[config.mk]
export PLATFORM = ihp-sg13g2
export DESIGN_NAME = button_event_queue
export DESIGN_NICKNAME = d
export VERILOG_FILES = /design/src/rtl/button_event_queue.sv
export SDC_FILE = /design/constraint.sdc
export NUM_CORES = 1
export LEC_CHECK = 0
export ABC_AREA = 1
export BUFFER_PORTS_ARGS = -buffer_cell sg13g2_buf_4
export CAP_MARGIN = 25
export CORE_MARGIN = 25
export CORE_UTILIZATION = 45
export DETAILED_ROUTE_END_ITERATION = 16
export HOLD_SLACK_MARGIN = 0.12
export PLACE_DENSITY = 0.63
export SLEW_MARGIN = 20
export SYNTH_ARGS = -nofsm -noshare
export SYNTH_HDL_FRONTEND = slang
export SYNTH_SLANG_ARGS = --single-unit
[constraint.sdc]
create_clock -name clk -period 2.3 [get_ports clk]
set_input_delay 0.46 -clock clk [delete_from_list [all_inputs] [get_ports clk]]
set_output_delay 0.46 -clock clk [all_outputs]
set_load 0.05 [all_outputs]
[src/rtl/button_event_queue.sv]
// button_event_queue: button levels -> press/release/auto-repeat events, buffered in a show-ahead FIFO.
// Latency: one cycle from a sampled level change to ev_valid (FIFO empty); simultaneous edges lowest index first.
// Backpressure: ev_valid/ev_ready; when full, edges stay pending, due repeats are dropped, overflow is flagged.

module bq_fifo #(
    parameter int W     = 8,
    parameter int DEPTH = 8
) (
    input  logic         clk,
    input  logic         rst,
    input  logic         push_vld,
    input  logic [W-1:0] push_dat,
    input  logic         pop_rdy,
    output logic         pop_vld,
    output logic [W-1:0] pop_dat,
    output logic         full
);
    localparam int AW = (DEPTH > 1) ? $clog2(DEPTH) : 1;
    localparam int CW = $clog2(DEPTH + 1);

    logic [W-1:0]  mem [DEPTH];
    logic [AW-1:0] wr_ptr;
    logic [AW-1:0] rd_ptr;
    logic [CW-1:0] count;
    logic          do_push;
    logic          do_pop;

    // Full looks only at the registered count: a same-cycle pop never frees a slot.
    assign full    = (count == CW'(DEPTH));
    assign pop_vld = (count != '0);
    assign pop_dat = mem[rd_ptr];
    assign do_push = push_vld && !full;
    assign do_pop  = pop_vld && pop_rdy;

    always_ff @(posedge clk or posedge rst) begin
        if (rst) begin
            wr_ptr <= '0;
            rd_ptr <= '0;
            count  <= '0;
            for (int i = 0; i < DEPTH; i++) begin
                mem[i] <= '0;
            end
        end else begin
            if (do_push) begin
                mem[wr_ptr] <= push_dat;
                wr_ptr      <= wr_ptr + AW'(1);
            end
            if (do_pop) begin
                rd_ptr <= rd_ptr + AW'(1);
            end
            case ({do_push, do_pop})
                2'b10:   count <= count + CW'(1);
                2'b01:   count <= count - CW'(1);
                default: count <= count;
            endcase
        end
    end
endmodule

module button_event_queue #(
    parameter int              NBTN         = 11,
    parameter int              DEPTH        = 8,
    parameter logic [NBTN-1:0] REPEAT_MASK  = NBTN'(11'h00F),
    parameter int              REPEAT_DELAY = 6000000,
    parameter int              REPEAT_RATE  = 1200000
) (
    input  logic            clk,
    input  logic            resetq,
    input  logic [NBTN-1:0] buttons,
    input  logic            ev_ready,
    input  logic            clr_overflow,
    output logic            ev_valid,
    output logic [3:0]      ev_idx,
    output logic            ev_press,
    output logic            ev_repeat,
    output logic            overflow
);
    typedef struct packed {
        logic       rep;
        logic       press;
        logic [3:0] idx;
    } ev_t;

    typedef enum logic [1:0] {S_IDLE, S_DELAY, S_REPEAT} state_t;

    localparam int RMAX = (REPEAT_DELAY > REPEAT_RATE) ? REPEAT_DELAY : REPEAT_RATE;
    localparam int RCW  = $clog2(RMAX);

    logic [NBTN-1:0] prev;
    logic [NBTN-1:0] pending;
    logic [NBTN-1:0] sel_oh;
    logic [3:0]      sel;
    logic            sel_level;
    logic            sel_mask;
    logic            any_pend;

    logic            fifo_full;
    logic            push_vld;
    ev_t             push_dat;
    ev_t             head_dat;

    logic            edge_push;
    logic            rep_want;
    logic            rep_push;

    state_t          state;
    state_t          state_nxt;
    logic [3:0]      tidx;
    logic [RCW-1:0]  rcnt;
    logic            rdue;
    logic            press_trk;
    logic            rel_trk;
    logic            expire;
    logic            ld_delay;
    logic            ld_rate;
    logic            dec_cnt;
    logic            rdue_set;
    logic            rdue_clr;

    assign pending  = buttons ^ prev;
    assign any_pend = |pending;

    // Lowest pending index wins; descending scan lets the lowest hit overwrite.
    always_comb begin
        sel       = '0;
        sel_level = 1'b0;
        sel_mask  = 1'b0;
        sel_oh    = '0;
        for (int i = NBTN - 1; i >= 0; i--) begin
            if (pending[i]) begin
                sel       = 4'(i);
                sel_level = buttons[i];
                sel_mask  = REPEAT_MASK[i];
                sel_oh    = '0;
                sel_oh[i] = 1'b1;
            end
        end
    end

    assign edge_push = any_pend && !fifo_full;
    assign rep_want  = rdue && !any_pend;
    assign rep_push  = rep_want && !fifo_full;
    assign push_vld  = edge_push || rep_push;

    always_comb begin
        push_dat = '0;
        if (any_pend) begin
            push_dat.rep   = 1'b0;
            push_dat.press = sel_level;
            push_dat.idx   = sel;
        end else begin
            push_dat.rep   = 1'b1;
            push_dat.press = 1'b1;
            push_dat.idx   = tidx;
        end
    end

    always_ff @(posedge clk or posedge resetq) begin
        if (resetq) begin
            prev <= '0;
        end else if (edge_push) begin
            prev <= prev ^ sel_oh;
        end
    end

    // Repeat tracker events, all qualified by an edge actually entering the FIFO.
    assign press_trk = edge_push && sel_level && sel_mask;
    assign rel_trk   = edge_push && !sel_level && (sel == tidx) && (state != S_IDLE);
    assign expire    = (state != S_IDLE) && (rcnt == '0);

    always_ff @(posedge clk or posedge resetq) begin
        if (resetq) begin
            state <= S_IDLE;
        end else begin
            state <= state_nxt;
        end
    end

    always_comb begin
        state_nxt = state;
        case (state)
            S_IDLE: begin
                if (press_trk) begin
                    state_nxt = S_DELAY;
                end
            end
            default: begin
                if (press_trk) begin
                    state_nxt = S_DELAY;
                end else if (rel_trk) begin
                    state_nxt = S_IDLE;
                end else if (expire) begin
                    state_nxt = S_REPEAT;
                end
            end
        endcase
    end

    always_comb begin
        ld_delay = press_trk;
        ld_rate  = 1'b0;
        dec_cnt  = 1'b0;
        rdue_set = 1'b0;
        rdue_clr = press_trk || rel_trk;
        if (state != S_IDLE && !press_trk && !rel_trk) begin
            ld_rate  = expire;
            rdue_set = expire;
            dec_cnt  = !expire;
        end
    end

    always_ff @(posedge clk or posedge resetq) begin
        if (resetq) begin
            tidx <= '0;
            rcnt <= '0;
            rdue <= 1'b0;
        end else begin
            if (press_trk) begin
                tidx <= sel;
            end
            if (ld_delay) begin
                rcnt <= RCW'(REPEAT_DELAY - 1);
            end else if (ld_rate) begin
                rcnt <= RCW'(REPEAT_RATE - 1);
            end else if (dec_cnt) begin
                rcnt <= rcnt - RCW'(1);
            end
            // A fresh expiry outranks consuming the previous one in the same cycle.
            if (rdue_set) begin
                rdue <= 1'b1;
            end else if (rdue_clr || rep_want) begin
                rdue <= 1'b0;
            end
        end
    end

    always_ff @(posedge clk or posedge resetq) begin
        if (resetq) begin
            overflow <= 1'b0;
        end else if ((any_pend || rep_want) && fifo_full) begin
            overflow <= 1'b1;
        end else if (clr_overflow) begin
            overflow <= 1'b0;
        end
    end

    bq_fifo #(
        .W     ($bits(ev_t)),
        .DEPTH (DEPTH)
    ) u_fifo (
        .clk      (clk),
        .rst      (resetq),
        .push_vld (push_vld),
        .push_dat (push_dat),
        .pop_rdy  (ev_ready),
        .pop_vld  (ev_valid),
        .pop_dat  (head_dat),
        .full     (fifo_full)
    );

    assign ev_idx    = head_dat.idx;
    assign ev_press  = head_dat.press;
    assign ev_repeat = head_dat.rep;
endmodule

Word-level counts from Yosys, hierarchy flattened
Index checks and enable logic that the tools add are counted.

Output and inout bits: 8. Logic and storage cells: 129. Register bits after elaboration: 100.

$add $sub $neg: 5. Equal/unequal tests: 5. Magnitude comparators: 3. Reduce and logical (&&, ||, !) cells: 36. Bitwise gates (word level): 4. Multiplexer cells: 59.

Operators by type and width (number): 2-to-1 mux 11 bit (11); 2-to-1 mux 23 bit (3); bitwise mux 48 bit (1); 2-to-1 mux 4 bit (11); 2-to-1 mux 6 bit (4); zero test 23 bit (1); subtractor 23 x 1 -> 23 bit (second input constant) (1); bitwise XOR 11 bit (2); 2-to-1 mux 1 bit (21); binary-select mux 6 bit (select 3 bit) (1); demux 6 bit (select 3 bit) (1); logical AND 1 bit (15); OR reduction 11 bit (1); 2-to-1 mux 2 bit (5); >= comparator 4 bit (second input constant) (2); NOT 3 -> 4 bit (2); case mux 4 bit (2 select lines) (1); nonzero test 2 bit (4); adder 3 x 1 -> 3 bit (second input constant) (2); zero test 1 bit (6); nonzero test 3 bit (2); adder 4 x 1 -> 4 bit (second input constant) (1); equality test 4 bit (1); equality test 4 bit (second input constant) (1); 9 further kinds (12).

Longest topological paths before layout
Gate-level depths: netlist (run 1).

Depth after elaboration: 22. Mapped depth: 21. Depth with buffers taken out: 19.

Cells and area by module
Synthesis (run 1) repeated with hierarchy kept, for this count alone.

Cells, all modules: 664. Area total of the unflattened synthesis: 9933.5 um^2.

Modules (own cells, without submodules): bq_fifo (area an instance 5047.5 um^2, cells an instance 292, times used 1); button_event_queue (area an instance 4886.0 um^2, cells an instance 372, times used 1).

Least setup slack after synthesis (run 1)
Ideal clock, no wire load.

Path kind: input to register. Start point: input buttons[0]. End point: register rcnt[15]. Cell stages on the path: 18. Buffers on the path: 3. Setup time: 0.120 ns. Data arrival time: 1.693 ns. Path slack: 0.487 ns. Cells stage by stage: xnor2_1 -> nand2_2 -> nor2_2 -> nand2_2 -> nor2b_2 -> buf_8 -> nor2_2 -> nand2_1 -> nor2_1 -> nand3_1 -> nor2_1 -> nand2_1 -> nand2_2 -> buf_8 -> nand2_2 -> buf_8 -> nand3_1 -> nand2_1.

Word-level cells in the longest chain between the ends: 11. Elaborated cells between the ends (all ways): 22.

RTL lines: from (decl) (RTL line 69) `input logic [NBTN-1:0] buttons,`; bitwise XOR 11 bit (RTL line 120) `assign pending = buttons ^ prev;`; OR reduction 11 bit / 2-to-1 mux 1 bit (equally long branches) (RTL line 121, 130); logical AND 1 bit / zero test 1 bit (equally long branches) (RTL line 140, 168); logical AND 1 bit, on equally long branches (2 in series) (RTL line 167, 168); zero test 1 bit / logical AND 1 bit (equally long branches) (RTL line 205, 168); logical AND 1 bit / zero test 1 bit (equally long branches) (RTL line 205) `if (state != S_IDLE && !press_trk && !rel_trk) begin`; logical AND 1 bit (RTL line 205); 2-to-1 mux 1 bit (RTL line 205); 2-to-1 mux 23 bit (RTL line 223) `end else if (ld_rate) begin`; 2-to-1 mux 23 bit (RTL line 221) `if (ld_delay) begin`; to (signal assigned) (RTL line 222) `rcnt <= RCW'(REPEAT_DELAY - 1);`; to (signal assigned) (RTL line 224) `rcnt <= RCW'(REPEAT_RATE - 1);`; to (signal assigned) (RTL line 226) `rcnt <= rcnt - RCW'(1);`; to (decl) (RTL line 109) `logic [RCW-1:0] rcnt;`.

Several ways; a longest one is shown, not always the timed one. A chain may end at the register's enable or synchronous reset.

Worst setup path after layout (run 1)
Start point: register u_fifo.rd_ptr[0]. End point: output ev_idx[0].

Word-level cells in the longest chain between the ends: 4.

RTL lines: from (decl) (RTL line 23) `logic [AW-1:0] rd_ptr;`; from (signal assigned) (RTL line 49) `rd_ptr <= rd_ptr + AW'(1);`; NOT 3 -> 4 bit (implied by the code) (RTL line 31) `assign pop_dat = mem[rd_ptr];`; binary-select mux 6 bit (select 3 bit) (RTL line 31); 2-to-1 mux 6 bit (implied by the code) (2 in series) (RTL line 31); to (decl) (RTL line 73) `output logic [3:0] ev_idx,`.

Every way passes these cells. The select of a mux whose other input is x is not followed.

==> results.py, run 1 <==
metrics = {
    "finish": {
        "final_util": 0.521,
        "num_antenna_cells": 0,
        "seq_area_sq_um": 4900,
        "layout.nets": 714,
        "area.growth.synth_to_final_pct": 12.7,
        "nFillCells": 1175,
        "multi_input_area_sq_um": 4090,
        "drive_above_1_share": 0.106,
    },
    "detailed_routing": {
        "post-route-drc-count": 0,
        "wire_per_inst_um": 23.0,
        "postRouteAntennaNets": 0,
        "vias_per_cell": 6.00,
        "drt_iter0_drc": 209,
        "vias": 4251,
        "routed_wl_um": 16300,
        "first_pass_iters": 4,
    },
    "critical_path": {
        "path_cells": "buf_1 -> buf_1 -> buf_1 -> nand2_1 -> o21ai_1 -> a221oi_1 -> a21oi_1 -> buf_4",
        "crit_family": "buffers and inverters",
        "cp_common_cell": "buf_1",
        "endpoint_kind": "output port",
        "required_ns": 1.84,
        "r2r-start": "rcnt[0]$_DFFE_PP0P_",
        "crit_start": "u_fifo.rd_ptr[0]$_DFFE_PP0P_",
        "max_stage_delay_ns": 0.27,
        "worstPathMaxFanout": 8,
        "startpoint_type": "flop",
        "crit_slowest_cell": "dfrbpq_1",
        "path_class": "flop to output port",
        "crit_buf_inv": 4,
        "arrival_ns": 1.64,
    },
    "timing": {
        "rsz0062_at_grt": "no",
        "slew_violations": 0,
        "fin_worst_skew_ns": 0.00413,
        "slew_headroom": 0.836,
        "tns_ns": 0,
        "fin_crit_ns": 2.10,
        "worst_pin_slew_ns": 0.412,
        "hold_violations": 0,
        "finalCritPeriodShare": 0.912,
        "drv_fanout": 1,
        "clock.fmax_mhz": 477,
        "setup_violations": 0,
    },
    "synthesis": {
        "yosysTopAreaCellShare": 0.503,
        "syn_avg_cell_area_sq_um": 15.3,
        "syn_area_sq_um": 9730,
        "ys_seq_area_frac": 0.503,
        "yosys.area.top_type": "dfrbpq_1",
        "synth_nets": 649,
        "yosys_warnings": 1,
        "synthCells": 634,
        "ys_types": 28,
        "synth.area.top_cells": "dfrbpq_1 50%, nand2_1 7.8%, o21ai_1 5.7%",
        "yosys_register_bits": 100,
    },
    "clocking": {
        "root_buffer": "buf_8",
        "cts_buffers": 17,
        "clk_latency_ns": 0.30,
        "tritoncts": "built",
        "cts_buffer_depth": 2,
        "postCtsSetupBuffers": 0,
        "cts_max_level": 4,
        "clock_sinks": 100,
        "clk_pin_slew_ns": 0.03,
        "cts_resized": 0,
        "hold_buffers": 0,
    },
    "global_route": {
        "grt_pass1_vias": 4345,
        "grt_pass1_wl_um": 26900,
        "grt_max_degree": 17,
        "grt_usage": 0.0588,
        "antenna_found_initial": 0,
        "overflow": 0,
    },
    "die": {
        "num_rows": 38,
        "core_sq_um": 21000,
        "fp.dieW_um": 197,
        "start_util": 0.463,
        "die-area_sq_um": 38800,
        "io_pins": 23,
        "fp.dieH_um": 197,
        "tap_cells": 0,
    },
    "run_status": {
        "violations": "fanout limit",
        "status": "finished, violations left",
    },
    "power": {
        "peakVddDrop_mv": 11.8,
        "leakagePower_nw": 697,
        "p_per_area_nw_per_um2": 664,
    },
    "min_path": {
        "min_from": "u_fifo.count[3]$_DFFE_PP0P_",
        "hold_class": "flop to flop",
    },
    "place": {
        "dp_hpwl_um": 12400,
        "place_congestion": 0.473,
        "numPortBuffers": 22,
    },
    "job": {
        "max_cap_viol_count": 0,
    },
}
## power by group
group,internal (mW),total [mW],switching [mW]
Sequential,3.18,3.41,0.232
Combinational,0.847,2.29,1.44
Clock,1.06,1.58,0.520
## registers in the layout, indices dropped and copies added (netlist names), 2 cells and up
signal / flops
tidx: 4
u_fifo.count: 4
u_fifo.wr_ptr: 3
rcnt: 23
state: 2
prev: 11
u_fifo.rd_ptr: 3
u_fifo.mem: 48
## cell usage after synthesis
cell        n
nand2_2    14
buf_1      11
nor2_1     58
mux2_1     24
o21ai_1    61
nor4_2      1
nand3b_1    2
nor3_1      3
nand2_1   105
nand2b_1    3
xnor2_1    32
nor3_2      2
a221oi_1    9
inv_1      91
nand3_1    18
nor2_2     12
nand2b_2    1
buf_2       3
and2_1      2
nor2b_1     6
buf_8       3
a22oi_1    17
nand4_1     2
a21oi_1    48
nor2b_2     1
inv_4       1
dfrbpq_1  100
buf_4       4
## cell usage in the layout, fill, tap and decap left out, drive strengths merged, types with 17 or more instances in the layout
master / synthesis / layout
nor2: 70 / 70
nand3: 18 / 18
a21oi: 48 / 48
dfrbpq: 100 / 100
buf: 21 / 84
o21ai: 61 / 61
inv: 92 / 104
mux2: 24 / 24
xnor2: 32 / 32
a22oi: 17 / 17
nand2: 119 / 119
## cell type report
| type | count | share of cell area |
|---|---|---|
| clock buffers | 17 | 0.0684 |
| clock inverters | 12 | 0.00596 |
| inverters | 92 | 0.0463 |
| multi-input cells | 421 | 0.373 |
| flip-flops and latches | 100 | 0.447 |
| repair buffers | 67 | 0.0594 |
## logic make-up (layout without fill, tap and decap cells)
group           Yosys count  in the layout  synth area share
flops                   100            100             0.503
mux                      24             24            0.0448
buf+inv                 113            188            0.0763
simple gates            230            230             0.194
compound gates          135            135             0.134
xor+xnor                 32             32            0.0477
## worst paths after layout
kind	endpoint	slack [ns]	cells after the start
max in group asynchronous	tidx[1]$_DFFE_PP0P_	1.30	4
setup reg to reg	rcnt[19]$_DFFE_PP0P_	0.43	14
min in group asynchronous	u_fifo.mem[30]$_DFFE_PP0P_	0.42	2
hold reg to reg	u_fifo.count[3]$_DFFE_PP0P_	0.29	1
hold / removal	u_fifo.count[3]$_DFFE_PP0P_	0.29	1
setup / recovery	ev_idx[0]	0.20	8
## per-layer routing
metal	track usage	wire length (um)	vias up
Metal5	0	0	-
Metal4	0.000568	335	0
Metal3	0.0961	7360	73
Metal2	0.144	8620	1905
Metal1	-	-	2273
## stage by stage
stage               cell area, sq um  hold slack [ns]  std cells  setup WS, ns  total power, mW
floorplan                       9730            0.260        634         0.487             5.13
global placement               10100            0.274        680         0.145             5.67
detailed placement             10100            0.277        680         0.101             5.73
CTS                            11000            0.287        709         0.145             7.33
global route                   11000            0.291        709        0.0282             7.70
finish                         11000            0.287        709         0.203             7.28
(Power assumes the default switching activity.)
==> run 2: changes to the inputs <==
- ABC_AREA: 1 -> not set
- PLACE_DENSITY: 0.63 -> 0.61
- clock period: 2.3 -> 2 ns (I/O delays scaled with it)
==> run 2 against run 1 <==
The flow still finishes with violations (fanout limit). Clock skew grew 0.0091 ns. Sequential power rose by 7.6%. Via count fell by 5.8%. Power up 7.2%. Critical path depth decreased by 1. Flip-flop and latch count unchanged. Combinational power hardly changed. Final area grew 3.4%. Global-route usage rose by 0.14 points. Setup slack improved by 0.033 ns. Synthesized area is 3.3% higher. Register-to-register slack worse by 0.19 ns. Critical path type is now flop to flop. Largest power group unchanged.
==> results.py, run 2 <==
metrics = {
    "detailed_routing": {
        "top_layer": "Metal4",
        "post-route-drc-count": 0,
        "dr_wl_metal3_um": 6950,
        "wl_metal4_um": 246,
        "wire_per_inst_um": 27.7,
        "drt_iter0_drc": 261,
        "vias": 4005,
        "first_pass_iters": 4,
        "routed_wl_um": 16700,
        "wl_metal2_um": 9470,
        "vias_per_cell": 6.64,
        "postRouteAntennaNets": 0,
    },
    "timing": {
        "slew_violations": 0,
        "hold_violations": 0,
        "setup_violations": 0,
        "slew_headroom": 0.790,
        "fin_crit_ns": 1.76,
        "rsz0062_at_grt": "no",
        "drv_fanout": 1,
        "tns_ns": 0,
        "hold_slack_ns": 0.249,
        "fin_worst_skew_ns": 0.0132,
        "finalCritPeriodShare": 0.882,
        "clock.fmax_mhz": 567,
        "worst_pin_slew_ns": 0.527,
    },
    "synthesis": {
        "synth-xor-area-share": 0.0404,
        "ys_seq_area_frac": 0.487,
        "yosys_register_bits": 100,
        "synthCells": 531,
        "synth_comb_area_leader": "simple AND/OR/NAND/NOR gates",
        "ys_types": 36,
        "synthTopCellsByCount": "100 x dfrbpq_1, 66 x mux2_1, 35 x o21ai_1, 30 x nor2_1, 29 x nand2_1",
        "yosysTopAreaCellShare": 0.487,
        "synthMuxAreaShare": 0.165,
        "yosys_warnings": 1,
        "syn_area_sq_um": 10100,
        "yosys.area.top_type": "dfrbpq_1",
        "synth.area.top_cells": "dfrbpq_1 49%, mux2_1 12%, mux4_1 4.5%",
        "synth-simple-area-share": 0.189,
        "synth_compound_area_frac": 0.0675,
        "synth.most_common_cell": "dfrbpq_1",
        "synth_ff_type": "dfrbpq_1",
        "synth_nets": 546,
        "syn_avg_cell_area_sq_um": 18.9,
    },
    "die": {
        "fp.dieH_um": 199,
        "die-area_sq_um": 39800,
        "num_rows": 39,
        "core_sq_um": 21900,
        "start_util": 0.458,
        "fp.dieW_um": 199,
        "tap_cells": 0,
        "io_pins": 23,
    },
    "critical_path": {
        "worstPathMaxFanout": 8,
        "crit_slowest_cell": "nor3_2",
        "regToRegSetupSlack_ns": 0.24,
        "r2r_cells": 7,
        "max_stage_delay_ns": 0.29,
        "path_class": "flop to flop",
        "arrival_ns": 1.94,
        "path_cells": "or4_1 -> nor3_2 -> nand4_1 -> or2_1 -> nor3_2 -> nor3_1 -> mux2_1",
        "endpoint_kind": "flop",
        "reg2reg_to": "rcnt[7]$_DFFE_PP0P_",
        "cp_common_cell": "nor3_2",
        "required_ns": 2.18,
        "startpoint_type": "flop",
        "r2r-start": "rcnt[7]$_DFFE_PP0P_",
    },
    "power": {
        "power.net_switching_mw": 2.01,
        "pwr-share-comb": 0.295,
        "internal-power_mw": 5.78,
        "power_frac_clock": 0.234,
        "p_per_area_nw_per_um2": 688,
        "leakagePower_nw": 733,
        "peakVddDrop_mv": 4.34,
        "seq_power_share": 0.470,
        "p_sw_frac": 0.258,
    },
    "global_route": {
        "overflow": 0,
        "antenna_found_initial": 0,
        "grt_pass1_vias": 4227,
        "grt_usage": 0.0602,
        "grt_pass1_wl_um": 27700,
        "grt_max_degree": 17,
    },
    "finish": {
        "largest_reg_flops": 48,
        "final_common_cell": "dfrbpq_1",
        "drive_above_1_share": 0.113,
        "final_cell_mix": "100 x dfrbpq_1, 66 x mux2_1, 48 x buf_1",
        "nFillCells": 1207,
        "num_antenna_cells": 0,
        "area.growth.synth_to_final_pct": 12.8,
        "multi_input_area_sq_um": 4640,
        "seq_area_sq_um": 4900,
        "reg_top3": "u_fifo.mem: 48 flops, rcnt: 23 flops, prev: 11 flops",
        "fin_area_sq_um": 11300,
        "layout.nets": 608,
        "largest-register": "u_fifo.mem",
    },
    "clocking": {
        "root_buffer": "buf_8",
        "clock_sinks": 100,
        "cts_max_level": 4,
        "clk_pin_slew_ns": 0.03,
        "postCtsSetupBuffers": 0,
        "cts_buffers": 17,
        "cts_buffer_depth": 2,
        "clk_latency_ns": 0.30,
        "hold_buffers": 0,
        "tritoncts": "built",
        "cts_resized": 0,
    },
    "place": {
        "place_congestion": 0.475,
        "dp_hpwl_um": 12500,
        "numPortBuffers": 22,
        "place_area_sq_um": 10500,
    },
    "run_status": {
        "violations": "fanout limit",
        "status": "finished, violations left",
    },
    "min_path": {
        "min_to": "overflow$_DFFE_PP0P_",
        "hold_class": "primary input to flop",
        "min_from": "clr_overflow",
        "hold_path_depth": 2,
    },
    "job": {
        "max_cap_viol_count": 0,
    },
}
run 2: worst max path at each step:
stage                                 startpoint                     endpoint  slack (ns)  cells past startpoint
floorplan                             buttons[7]         rcnt[13]$_DFFE_PP0P_        0.23                     11
global placement                      buttons[7]          rcnt[1]$_DFFE_PP0P_        0.04                     11
detailed placement                    buttons[2]   u_fifo.mem[45]$_DFFE_PP0P_        0.02                     10
CTS                 u_fifo.rd_ptr[0]$_DFFE_PP0P_                    ev_idx[2]        0.23                      4
global route                 prev[3]$_DFFE_PP0P_  u_fifo.count[2]$_DFFE_PP0P_        0.06                      9
finish                       rcnt[7]$_DFFE_PP0P_          rcnt[7]$_DFFE_PP0P_        0.24                      7
run 2: metrics by stage:
stage	worst slack [ns]	utilization	power, mW	cells
6_report	0.236	0.517	7.80	603
5_1_grt	0.0554	0.517	8.17	603
4_1_cts	0.232	0.517	7.86	603
3_5_place_dp	0.0180	0.480	6.01	574
3_3_place_gp	0.0437	0.480	5.96	574
2_1_floorplan	0.232	-	5.41	531
run 2: worst max-delay path, delay by kind of cell, from the launching register on:
| kind | cells | cell delay (ns) |
|---|---|---|
| flops | 1 | 0.23 |
| mux | 1 | 0.14 |
| simple gates | 6 | 1.29 |
run 2: routing by layer:
layer | global-route usage | vias up
Metal1 | - | 2114
Metal2 | 0.160 | 1842
Metal3 | 0.0886 | 49
Metal4 | 0 | 0
Metal5 | 0 | -
run 2: power groups by stage:
stage	Sequential, mW	Combinational (mW)	Clock, mW
after floorplan	3.52	1.89	0
after global placement	3.68	2.28	0
after detailed placement	3.70	2.31	0
after CTS	3.67	2.32	1.86
after global routing	3.72	2.52	1.94
final	3.67	2.30	1.83
run 2: final cells by class:
type | count | area share
sequential | 100 | 0.432
clock inverter | 12 | 0.00576
clock buffer | 17 | 0.0661
multi-input combinational | 369 | 0.409
timing repair buffer | 84 | 0.0762
inverter | 21 | 0.0104
run 2: logic make-up (layout without fill, tap and decap cells):
family | Yosys count | in the layout
AO/OA/AOI/OAI | 70 | 70
flip-flops | 100 | 100
buffers and inverters | 62 | 134
AND/OR/NAND/NOR | 193 | 193
multiplexers | 78 | 78
XOR/XNOR | 28 | 28
==> run 3: changes to the inputs <==
- BUFFER_PORTS_ARGS: -buffer_cell sg13g2_buf_4 -> not set
- DONT_BUFFER_PORTS: not set -> 1
- PLACE_DENSITY: 0.61 -> 0.6
==> run 3 against run 2 <==
The run still ends with fanout limit unresolved. Power decreased by 2.5%. Core utilization decreased by 1.7 points. Setup slack got worse by 0.047 ns. Combinational power decreased by 7%. Global-route usage decreased by 0.24 points. Worst hold slack got worse by 0.064 ns. Final area decreased by 3.4%. Sequential share of layout area increased by 1.5 points. Non-clock buffer count decreased by 19. Sequential power about the same.
==> results.py, run 3 (synthesis gave the netlist of run 2 again) <==
metrics = {
    "clocking": {
        "clk_latency_ns": 0.30,
        "cts_buffer_depth": 2,
        "tritoncts": "built",
        "root_buffer": "buf_8",
        "clock_sinks": 100,
        "cts_buffers": 17,
        "clk_pin_slew_ns": 0.03,
        "hold_buffers": 0,
        "cts_max_level": 4,
    },
    "detailed_routing": {
        "vias_per_cell": 6.78,
        "wl_metal4_um": 241,
        "wl_metal2_um": 9320,
        "post-route-drc-count": 0,
        "routed_wl_um": 16400,
        "first_pass_iters": 4,
        "postRouteAntennaNets": 0,
        "wire_per_inst_um": 28.1,
        "dr_wl_metal3_um": 6870,
        "vias": 3958,
        "drt_iter0_drc": 259,
    },
    "critical_path": {
        "crit_start": "prev[4]$_DFFE_PP0P_",
        "r2r_cells": 10,
        "path_class": "flop to flop",
        "worstPathMaxFanout": 8,
        "required_ns": 2.17,
        "regToRegSetupSlack_ns": 0.19,
        "reg2reg_to": "rcnt[11]$_DFFE_PP0P_",
        "endpoint": "rcnt[11]$_DFFE_PP0P_",
        "endpoint_kind": "flop",
        "r2r-start": "prev[4]$_DFFE_PP0P_",
        "arrival_ns": 1.98,
        "startpoint_type": "flop",
    },
    "die": {
        "tap_cells": 0,
        "fp.dieW_um": 199,
        "num_rows": 39,
        "core_sq_um": 21900,
        "die-area_sq_um": 39800,
        "fp.dieH_um": 199,
        "start_util": 0.458,
        "io_pins": 23,
    },
    "timing": {
        "drv_fanout": 1,
        "worst_pin_slew_ns": 0.353,
        "slew_headroom": 0.859,
        "rsz0062_at_grt": "no",
        "fin_worst_skew_ns": 0.00878,
        "tns_ns": 0,
        "finalCritPeriodShare": 0.905,
        "setup_violations": 0,
        "clock.fmax_mhz": 552,
        "fin_ws_ns": 0.189,
        "fin_crit_ns": 1.81,
        "hold_violations": 0,
        "slew_violations": 0,
        "hold_slack_ns": 0.184,
    },
    "finish": {
        "num_antenna_cells": 0,
        "reg_top3": "u_fifo.mem: 48 flops, rcnt: 23 flops, prev: 11 flops",
        "final_cell_mix": "100 x dfrbpq_1, 66 x mux2_1, 59 x buf_1",
        "largest_reg_flops": 48,
        "layout.nets": 589,
        "largest-register": "u_fifo.mem",
        "nFillCells": 1202,
        "drive_above_1_share": 0.0651,
        "area.growth.synth_to_final_pct": 8.99,
        "final_common_cell": "dfrbpq_1",
    },
    "place": {
        "place_ws_ns": 0.0156,
        "dp_hpwl_um": 12300,
        "place_congestion": 0.470,
        "numPortBuffers": 0,
    },
    "job": {
        "max_cap_viol_count": 0,
    },
    "power": {
        "p_per_area_nw_per_um2": 694,
        "leakagePower_nw": 755,
        "peakVddDrop_mv": 3.52,
    },
    "min_path": {
        "hold_path_depth": 1,
        "hold_class": "primary input to flop",
    },
    "global_route": {
        "grt_max_degree": 17,
        "overflow": 0,
        "grt_pass1_vias": 4187,
        "antenna_found_initial": 0,
        "grt_usage": 0.0578,
        "grt_pass1_wl_um": 26900,
    },
    "run_status": {
        "violations": "fanout limit",
        "status": "finished, violations left",
    },
}
## run 3: cell count changes in the layout (fill, tap and decap cells not counted)
cell	before	now
buf_4	24	0
buf_1	48	59
buf_8	5	1
buf_2	8	6
## run 3: area by class of cell
cell class / instances / area [sq um] / area share
Sequential cell: 100 / 4900 / 0.447
Multi-Input combinational cell: 369 / 4640 / 0.424
Clock buffer: 17 / 749 / 0.0684
Timing Repair Buffer: 65 / 483 / 0.0441
Inverter: 21 / 118 / 0.0108
Clock inverter: 12 / 65.3 / 0.00596
## run 3: per-stage QoR
| stage | power (mW) | util | cell area [sq um] | instances |
|---|---|---|---|---|
| floorplan | 5.41 | - | 10100 | 531 |
| global placement | 5.77 | 0.462 | 10100 | 555 |
| detailed placement | 5.82 | 0.462 | 10100 | 555 |
| CTS | 7.66 | 0.499 | 11000 | 584 |
| global route | 7.97 | 0.499 | 11000 | 584 |
| finish | 7.60 | 0.499 | 11000 | 584 |
## run 3: layer usage
metal	vias up	global-route usage	part of all wire
Metal1	2065	-	-
Metal5	-	0	0
Metal2	1837	0.149	0.57
Metal4	0	0	0.015
Metal3	56	0.0885	0.42
## run 3: worst min path at each step
stage          slack, ns                          to                  startpoint
2_1_floorplan       0.26  u_fifo.mem[17]$_DFFE_PP0P_  u_fifo.mem[17]$_DFFE_PP0P_
3_3_place_gp        0.28  u_fifo.mem[11]$_DFFE_PP0P_  u_fifo.mem[11]$_DFFE_PP0P_
3_5_place_dp        0.28  u_fifo.mem[11]$_DFFE_PP0P_  u_fifo.mem[11]$_DFFE_PP0P_
4_1_cts             0.17        overflow$_DFFE_PP0P_                clr_overflow
5_1_grt             0.18        overflow$_DFFE_PP0P_                clr_overflow
6_report            0.18        overflow$_DFFE_PP0P_                clr_overflow
## run 3: worst max-delay path, stage by stage (launching register included)
cell and delay [ns]:
dfrbpq_1 0.21, xor2_1 0.17, nor4_2 0.26, nand2_2 0.10, or3_1 0.15, a21oi_2 0.08, nand4_1 0.23, buf_1 0.20
buf_1 0.13, and4_1 0.10, a21oi_1 0.05
## run 3: what timing repair did
item / in CTS / in global routing
setup endpoints to repair: 0 / 1
resized for setup: 0 / 0
setup buffers: 0 / 0
endpoints found under the hold margin: 0 / 0
## run 3: power by group
part / internal, mW / switching [mW]
clock: 1.21 / 0.612
combinational: 1.06 / 1.07
sequential: 3.36 / 0.288
